[config.mk]
export PLATFORM = asap7
export DESIGN_NAME = csr_ctrl
export DESIGN_NICKNAME = d
export VERILOG_FILES = /design/src/rtl/csr_ctrl.sv
export SDC_FILE = /design/constraint.sdc
export NUM_CORES = 1
export LEC_CHECK = 0
export ABC_CLOCK_PERIOD_IN_PS = 600
export BUFFER_PORTS_ARGS = -buffer_cell BUFx2_ASAP7_75t_R
export CAP_MARGIN = 15
export CORE_MARGIN = 1.2
export CORE_UTILIZATION = 50
export CORNER = WC
export DETAILED_ROUTE_END_ITERATION = 8
export PLACE_DENSITY = 0.92
export SLEW_MARGIN = 20
export SYNTH_ARGS = -nofsm -noshare
export SYNTH_HDL_FRONTEND = slang
export SYNTH_SLANG_ARGS = --single-unit
[constraint.sdc]
# times in ps, capacitances in fF
create_clock -name clock -period 600 [get_ports clock]
set_clock_uncertainty 15 [all_clocks]
set_input_delay 120 -clock clock [delete_from_list [all_inputs] [get_ports clock]]
set_output_delay 120 -clock clock [all_outputs]
set_load 5 [all_outputs]
[src/rtl/csr_ctrl.sv]
// csr_ctrl: arbitrated read-modify-write front end for a single-port CSR file.
// Each accepted request walks IDLE -> READ -> WRITE -> RESP with one request in flight.
// Optional feature: define CSR_CTRL_DBG_EN to arbitrate the debug requester
// round-robin against the core; otherwise the dbg_* inputs are ignored.
module csr_ctrl #(
  parameter int DATA_W = 32
) (
  input  logic              clock,
  input  logic              reset,
  input  logic              core_req_valid,
  output logic              core_req_ready,
  input  logic [1:0]        core_op,
  input  logic [11:0]       core_addr,
  input  logic [DATA_W-1:0] core_wdata,
  input  logic              dbg_req_valid,
  output logic              dbg_req_ready,
  input  logic [1:0]        dbg_op,
  input  logic [11:0]       dbg_addr,
  input  logic [DATA_W-1:0] dbg_wdata,
  output logic              rsp_valid,
  input  logic              rsp_ready,
  output logic [DATA_W-1:0] rsp_rdata,
  output logic              rsp_err,
  output logic              rsp_src,
  output logic              csr_wen,
  output logic [11:0]       csr_addr,
  output logic [DATA_W-1:0] csr_wdata,
  input  logic [DATA_W-1:0] csr_rdata
);

  localparam logic [1:0] OP_READ = 2'b00;
  localparam logic [1:0] OP_RW   = 2'b01;
  localparam logic [1:0] OP_RS   = 2'b10;
  localparam logic [1:0] OP_RC   = 2'b11;

  typedef enum logic [1:0] {S_IDLE, S_READ, S_WRITE, S_RESP} state_t;

  state_t            state;
  state_t            state_next;
  logic [1:0]        op_q;
  logic [11:0]       addr_q;
  logic [DATA_W-1:0] wdata_q;
  logic [DATA_W-1:0] old_q;
  logic              src_q;
  logic              grant_dbg;
  logic              accept;
  logic [1:0]        sel_op;
  logic [11:0]       sel_addr;
  logic [DATA_W-1:0] sel_wdata;
  logic              suppress;
  logic              read_only;
  logic [DATA_W-1:0] new_val;

`ifdef CSR_CTRL_DBG_EN
  logic prefer_dbg;

  // A lone valid requester wins; on a tie the side not served last wins
  always_comb begin
    grant_dbg = prefer_dbg;
    if (core_req_valid && !dbg_req_valid) begin
      grant_dbg = 1'b0;
    end else if (dbg_req_valid && !core_req_valid) begin
      grant_dbg = 1'b1;
    end
  end

  // Round-robin pointer: after serving one side, the other side is preferred
  always_ff @(posedge clock or posedge reset) begin
    if (reset) begin
      prefer_dbg <= 1'b0;
    end else if (accept) begin
      prefer_dbg <= ~grant_dbg;
    end
  end

  assign accept    = (state == S_IDLE) && (grant_dbg ? dbg_req_valid : core_req_valid);
  assign sel_op    = grant_dbg ? dbg_op    : core_op;
  assign sel_addr  = grant_dbg ? dbg_addr  : core_addr;
  assign sel_wdata = grant_dbg ? dbg_wdata : core_wdata;
`else
  logic unused_dbg;

  assign unused_dbg = ^{dbg_req_valid, dbg_op, dbg_addr, dbg_wdata};
  assign grant_dbg  = 1'b0;
  assign accept     = (state == S_IDLE) && core_req_valid;
  assign sel_op     = core_op;
  assign sel_addr   = core_addr;
  assign sel_wdata  = core_wdata;
`endif

  // Latch the granted request, then capture the old CSR value during READ
  always_ff @(posedge clock or posedge reset) begin
    if (reset) begin
      op_q    <= OP_READ;
      addr_q  <= '0;
      wdata_q <= '0;
      src_q   <= 1'b0;
      old_q   <= '0;
    end else begin
      if (accept) begin
        op_q    <= sel_op;
        addr_q  <= sel_addr;
        wdata_q <= sel_wdata;
        src_q   <= grant_dbg;
      end
      if (state == S_READ) begin
        old_q <= csr_rdata;
      end
    end
  end

  // New value from the old value and operand; reads and zero-mask set/clear never write
  always_comb begin
    suppress  = (op_q == OP_READ) || (((op_q == OP_RS) || (op_q == OP_RC)) && (wdata_q == '0));
    read_only = (addr_q[11:10] == 2'b11);
    new_val   = old_q;
    case (op_q)
      OP_RW:   new_val = wdata_q;
      OP_RS:   new_val = old_q | wdata_q;
      OP_RC:   new_val = old_q & ~wdata_q;
      default: new_val = old_q;
    endcase
  end

  // State register; reset aborts any request in flight
  always_ff @(posedge clock or posedge reset) begin
    if (reset) begin
      state <= S_IDLE;
    end else begin
      state <= state_next;
    end
  end

  // Next state and all outputs, zero unless the current state drives them
  always_comb begin
    state_next     = state;
    core_req_ready = 1'b0;
    dbg_req_ready  = 1'b0;
    csr_wen        = 1'b0;
    csr_addr       = '0;
    csr_wdata      = '0;
    rsp_valid      = 1'b0;
    rsp_rdata      = '0;
    rsp_err        = 1'b0;
    rsp_src        = 1'b0;
    case (state)
      S_IDLE: begin
        core_req_ready = !grant_dbg;
        dbg_req_ready  = grant_dbg;
        if (accept) begin
          state_next = S_READ;
        end
      end
      S_READ: begin
        csr_addr   = addr_q;
        state_next = S_WRITE;
      end
      S_WRITE: begin
        csr_addr = addr_q;
        if (!suppress && !read_only) begin
          csr_wen   = 1'b1;
          csr_wdata = new_val;
        end
        state_next = S_RESP;
      end
      S_RESP: begin
        rsp_valid = 1'b1;
        rsp_rdata = old_q;
        rsp_err   = !suppress && read_only;
        rsp_src   = src_q;
        if (rsp_ready) begin
          state_next = S_IDLE;
        end
      end
      default: state_next = S_IDLE;
    endcase
  end

endmodule

---- Word-level counts from Yosys, hierarchy flattened ----
Cells that the tools add are included.
cells by class
  equal/unequal tests ..................... 9
  multiplexer cells ....................... 13
  reductions and logical operators ........ 13
  bitwise logic cells ..................... 3
operator list
  cell                                                  count
  two-way mux 32 bit                                    3
  case mux 32 bit (3 select lines)                      1
  bitwise AND 32 bit                                    1
  zero test 32 bit                                      1
  inverter 32 bit                                       1
  OR 32 bit                                             1
  two-way mux 12 bit                                    1
  equality test 2 bit (second input constant)           5
  case mux 2 bit (4 select lines)                       1
  two-way mux 1 bit                                     5
  equality test 2 x 1 -> 1 bit (second input constant)  2
  logical AND 1 bit                                     4
  zero test 2 bit                                       2
  two-way mux 2 bit                                     2
  != test 2 bit (second input constant)                 2
  zero test 1 bit                                       2
  logical OR 1 bit                                      2
  AND reduction 2 bit                                   1
  OR reduction 2 bit                                    1
storage, ports and cells
  bits of input ports ..................... 129
  register bits after elaboration ......... 80

---- Longest topological paths before layout ----
Gate-level depths: netlist of the first run.
  word-level depth ........................ 8
  mapped depth ............................ 6
  mapped depth without buffers ............ 5

---- Worst setup path after synthesis of the first run ----
OpenSTA, ideal clock, no wires.
  path kind ............................... reg-to-output
  from .................................... register wdata_q[29]
  to ...................................... output port csr_wdata[10]
  data arrival time ....................... 377.6 ps
  cell stages (with the launch flop) ...... 7
  required time ........................... 465.0 ps
  path buffers ............................ 1
  slack ................................... 87.4 ps
  path through ............................ DFFASRHQNx1 -> AND4x1 -> AND5x1 -> AND4x2 -> NAND2x2 -> BUFx6f -> AND4x2
on the way
  cells in the longest elaborated chain, start to end .. 7
RTL lines
  element                   line  RTL
  start: declaration        42    logic [DATA_W-1:0] wdata_q;
  start signal: assignment  103   wdata_q <= sel_wdata;
  zero test 32 bit          114   suppress = (op_q == OP_READ) || (((op_q == OP_RS) || (op_q == OP_RC)) && (wdata_q == '0));
  logical AND 1 bit         114
  logical OR 1 bit          114
  zero test 1 bit           160   if (!suppress && !read_only) begin
  logical AND 1 bit         160
  two-way mux 32 bit        160
  two-way mux 32 bit        146   case (state)
  end: declaration          27    output logic [DATA_W-1:0] csr_wdata,
No other way between the ends.

---- Worst setup path after layout of the first run ----
  from .................................... register wdata_q[21]
  to ...................................... output port csr_wdata[31]
Same word-level chain as after synthesis.

==> flow_summary.toml, run 1 <==
[yosys]
syn_area_per_cell_sq_um = 0.1457
synth.area.top_cells = "DFFASRHQNx1 (45%), OA21x2 (17%), NAND2x1 (12%), NOR2x1 (6.2%), AND4x2 (5.9%)"
synth_xor_xnor_area_share_pct = 0.4808
synth-simple-area-share_pct = 26.27
ys_seq_area_share_pct = 45.45
netlist_instances = 458
ys_warn_count = 1
synthAdderAreaFrac_pct = 0
synth_top_area_share_pct = 45.45
synth_comb_area_leader = "simple AND/OR/NAND/NOR gates"
syn_area_sq_um = 66.72
yosys.area.top_type = "DFFASRHQNx1"
synth_seq_cells = 80
ys_types = 22
synth_compound_area_share_pct = 22.86

[sta]
setup_ws_ps = -58.91
tightest_slew_ps = 239.8
maxSlewHeadroom_pct = 25.07
maxSlewViolCount = 0
fin_crit_sh_pct = 109.8
fmax_mhz = 1518
setup_viol = 34
hold_ws_ps = 35.16
hold_viol = 0
rsz0062_at_grt = "yes"
tns_ps = -1828
period_needed_ps = 658.9

[final_layout]
layout.nets = 830
n_antenna_cell = 0
drive_above_1_share_pct = 50.57
layout_commonest_cell = "BUFx2"
layoutNonFillerInstCount = 790
finish.utilization_pct = 67.89
fin_area_sq_um = 88.54
fill_cells = 657
layout_common_cells = "BUFx2 (144), OA21x2 (110), NAND2x1 (91), DFFASRHQNx1 (80), TIEHIx1 (80)"
area_growth_pct = 32.71

[die]
row_count = 42
floorplan.initialDensity_pct = 51.15
io_pins = 211
die_h_um = 13.95
core_sq_um = 130.4
die_area_sq_um = 194.6
die_w_um = 13.95

[clock_tree]
clock_latency_ps = 96
ctsHtreeMaxLevel = 3
root_buffer = "BUFx4"
cts-buffers-inserted = 9
clock-sinks = 80
ctsLongestPathBuffers = 2
cts_tree = "done"
clkTransAtPathRegs_ps = 41

[detailed_routing]
antenna_left = 0
drt-total-wl_um = 1698
wl_m2_um = 547
route.m4.wl_um = 261
num_vias = 5325
first_iter_violations = 106
wire_per_inst_um = 2.149
vias_per_cell = 6.741
m3_length_um = 805
firstDrtPassIters = 3
drc = 0

[placed_design]
hpwl_um = 1230
dpl-instance-area_sq_um = 83.65
dp_cells = 769
gp_congestion = 0.5350
post-place-ws_ps = 28.42
port_buffers = 161

[min_path]
hp-start = "core_addr[4]"
hold_path.class = "in2reg"
holdPathStages = 2
min_to = "addr_q[4]"

[power_and_ir_drop]
leakage_nw = 997.7
p_total_mw = 0.9744
power.density_nw_per_um2 = 11000
vdd_drop_max_mv = 4.377

[setup_path]
crit_path_start_kind = "flop"
cp-end-kind = "output pin"
crit_type = "reg2out"
r2r-end = "wdata_q[15]"
worstSetupStartpoint = "wdata_q[21]"
critPathArrivalTime_ps = 524
r2r_slack_ps = 135
r2r_start = "state[1]"
cp.required_ps = 465
reg2reg_depth = 5
path_max_fanout = 8

[job]
maxCapViolations = 0

[global_route]
grt_max_degree = 58
grt.overflow.total = 0
use_m3_pct = 20.80
gr-usage-all-layers_pct = 10.66
grt_pass1_vias = 5233
grt_use_m4_pct = 5.065
grt-busiest-layer = "M2"
grt_first_pass_wirelength_um = 2641
groute.layer.m2.usage_pct = 22.39

[status]
status = "complete, but fails checks"
violations = "negative setup slack"
==> how the worst max path moves through the flow <==
stage	endpoint	slack, ps	cells past startpoint
floorplan	csr_wdata[10]	87	6
global placement	rsp_err	39	6
detailed placement	csr_wdata[3]	28	6
CTS	csr_wdata[3]	-61	6
global route	csr_wdata[31]	-75	6
finish	csr_wdata[31]	-59	6
==> where the power goes <==
part,internal (mW),switching [mW],total (mW)
combinational,0.279,0.328,0.609
clock,0.0267,0.0481,0.0748
sequential,0.218,0.0724,0.291
total,0.524,0.449,0.974
==> sequential cells by signal, indices dropped and copies added, names as in the netlist <==
signal and cells:
old_q 32, op_q 2, state 2, addr_q 12, wdata_q 32
==> repair_timing <==
item                                    CTS  global route
resized for setup                        99             5
setup buffers                             0             2
endpoints found under the setup margin   34            58
gates cloned                              1             2
hold buffers                              0             0
pin swaps                                 1             1
hold endpoints to repair                  0             0
==> synth_stat cells, drive strengths merged <==
| master | number |
|---|---|
| OA21 | 110 |
| NAND2 | 91 |
| DFFASRHQN | 80 |
| NOR2 | 47 |
| AND4 | 38 |
| BUF | 38 |
| OAI21 | 31 |
| INV | 5 |
| AND3 | 4 |
| AND5 | 3 |
| AO21 | 2 |
| OR2 | 2 |
| AND2 | 1 |
| AOI21 | 1 |
| OA211 | 1 |
| TIEHI | 1 |
| TIELO | 1 |
| XNOR2 | 1 |
| XOR2 | 1 |
==> per-layer routing <==
layer  up-vias  part of all wire, %
M4          81                   15
M7           -                    0
M5           0                  4.9
M3         435                   47
M6           0                    0
M2        2835                   32
M1        1974                    -
==> area by class of cell <==
type | instances | area (sq um) | share of cell area [%]
tie | 82 | 3.587 | 4.051
clock inverter | 7 | 0.8748 | 0.9880
timing repair buffer | 187 | 16.65 | 18.80
tap | 84 | 2.449 | 2.766
clock buffer | 9 | 0.9185 | 1.037
sequential | 80 | 30.33 | 34.25
inverter | 5 | 0.2624 | 0.2964
multi-input combinational | 336 | 33.48 | 37.81
==> worst max-delay path, cell delays in order, from the launching register on <==
cell	delay, ps
DFFASRHQNx1	101
AND4x1	55
AND5x1	64
AND4x2	71
NAND2x1	54
AND4x2	50
BUFx6f	30
==> cell families (layout without fill, tap and decap cells) <==
group / Yosys count / in the layout
AOI/OAI and AO/OA: 145 / 145
xor gates and xnor gates: 2 / 2
buffers and inverters: 43 / 208
DFF: 80 / 80
other: 2 / 82
and+or+nand+nor: 186 / 189
No activity file was read; power rests on OpenSTA's default activity.
==> run 2: changes to the inputs <==
- CORE_UTILIZATION: 50 -> 51
- CTS_BUF_LIST: default -> BUFx4_ASAP7_75t_R
- PLACE_DENSITY: 0.92 -> 0.93
==> run 2 against run 1 <==
Against the previous run: the run still ends with negative setup slack unresolved; highest routed layer unchanged; clock power decreased by 3.3%; sequential share of layout area rose by 0.062 points; via count up 1.8%; global-route usage about the same; maximum frequency rose by 1.3%.
==> flow_summary.toml, run 2 (synthesis results as in run 1) <==
[min_path]
hold_path.class = "in2reg"

[status]
status = "complete, but fails checks"
violations = "negative setup slack"

[sta]
hold_viol = 0
setup_ws_ps = -50.55
maxSlewHeadroom_pct = 26.15
setup_viol = 34
tightest_slew_ps = 236.3
fmax_mhz = 1537
maxSlewViolCount = 0
tns_ps = -1564
period_needed_ps = 650.6
rsz0062_at_grt = "yes"
fin_crit_sh_pct = 108.4
hold_ws_ps = 38.02

[die]
io_pins = 211
core_sq_um = 126.1
row_count = 41
die_h_um = 13.84
die_w_um = 13.84
die_area_sq_um = 191.5
floorplan.initialDensity_pct = 52.90

[final_layout]
finish.utilization_pct = 70.07
fill_cells = 599
drive_above_1_share_pct = 51.20
layout.nets = 833
layout_commonest_cell = "BUFx2"
multi_input_area_sq_um = 33.65
reg.largest.list = "old_q (32), wdata_q (32), addr_q (12)"
seq_area_sq_um = 30.33
area_growth_pct = 32.47
layout_common_cells = "BUFx2 (147), OA21x2 (110), NAND2x1 (89), DFFASRHQNx1 (80), TIEHIx1 (80)"
n_antenna_cell = 0

[detailed_routing]
vias_per_cell = 6.851
firstDrtPassIters = 4
dr.max_layer_used = "M5"
first_iter_violations = 103
antenna_left = 0
drt-total-wl_um = 1708
m3_length_um = 809
drc = 0
wl_m2_um = 573
num_vias = 5419
wire_per_inst_um = 2.159
route.m4.wl_um = 243

[placed_design]
port_buffers = 161
hpwl_um = 1230
gp_congestion = 0.5592

[power_and_ir_drop]
p_total_mw = 0.9732
power.density_nw_per_um2 = 11010
leakage_nw = 997.1
vdd_drop_max_mv = 3.972

[clock_tree]
clkTransAtPathRegs_ps = 39
cts-buffers-inserted = 9
hold_buffers = 0
ctsHtreeMaxLevel = 3
clock_latency_ps = 94
ctsLongestPathBuffers = 2
root_buffer = "BUFx4"
cts_tree = "done"
clock-sinks = 80

[setup_path]
cp.required_ps = 465
crit_type = "reg2out"
critPathArrivalTime_ps = 516
crit_path_start_kind = "flop"
cp-end-kind = "output pin"
path_max_fanout = 8

[global_route]
gr-usage-all-layers_pct = 10.68
grt.overflow.total = 0
grt_max_degree = 49
grt_pass1_vias = 5148
grt_first_pass_wirelength_um = 2618

[job]
maxCapViolations = 0
-- run 2: cell types whose count changed in the layout (fill, tap and decap cells not counted), sizes merged --
cell,change
BUF,+5
NAND2,-1
CKINVDC,-1
INV,-1
OA211,+1
-- run 2: repair_timing --
action                     CTS  global route
cloned                       1             2
setup endpoints to repair   35            49
pin swaps                    2             2
gates resized for setup    103             5
setup buffers                0             1
-- run 2: path summary, 6_finish.rpt --
path                       cells past startpoint            end  slack [ps]          from
max in group asynchronous                      3       old_q[5]         344         reset
min in group asynchronous                      2      addr_q[7]          39         reset
max                                            7  csr_wdata[31]         -51   wdata_q[28]
max reg2reg                                    5     wdata_q[5]         147      state[1]
min                                            2      addr_q[7]          38  core_addr[7]
min reg2reg                                    2      addr_q[0]          91     addr_q[0]
-- run 2: report_power, final --
group	switching, mW	internal (mW)	total (mW)
combinational	0.331	0.279	0.610
clock	0.0436	0.0287	0.0723
sequential	0.0716	0.219	0.290
total	0.446	0.526	0.973
-- run 2: final cells by class --
type / instances / area share [%]
multi-input cells: 336 / 38.07
tie cells: 82 / 4.058
clock buffers: 11 / 1.270
well taps: 82 / 2.705
clock inverters: 5 / 0.4454
flip-flops and latches: 80 / 34.31
repair buffers: 190 / 18.86
inverters: 5 / 0.2804
-- run 2: worst max-delay path, stage by stage, from the launching register on --
cell,delay (ps)
DFFASRHQNx1,101
AND4x1,54
AND5x1,67
AND4x2,64
BUFx6f,33
NAND2x2,26
AND4x2,43
BUFx6f,30
-- run 2: routing by layer --
metal	up-vias	track usage, %
M7	-	0
M6	0	0
M5	0	4.030
M4	88	5.171
M3	445	20.39
M2	2904	23.23
M1	1982	-
-- run 2: through the flow --
stage	cell area (sq um)	setup slack [ps]	cells
floorplan	70.22	87.45	538
global placement	83.69	20.08	771
detailed placement	83.69	17.26	771
CTS	87.87	-53.82	788
global route	88.38	-67.08	791
finish	88.38	-50.55	791
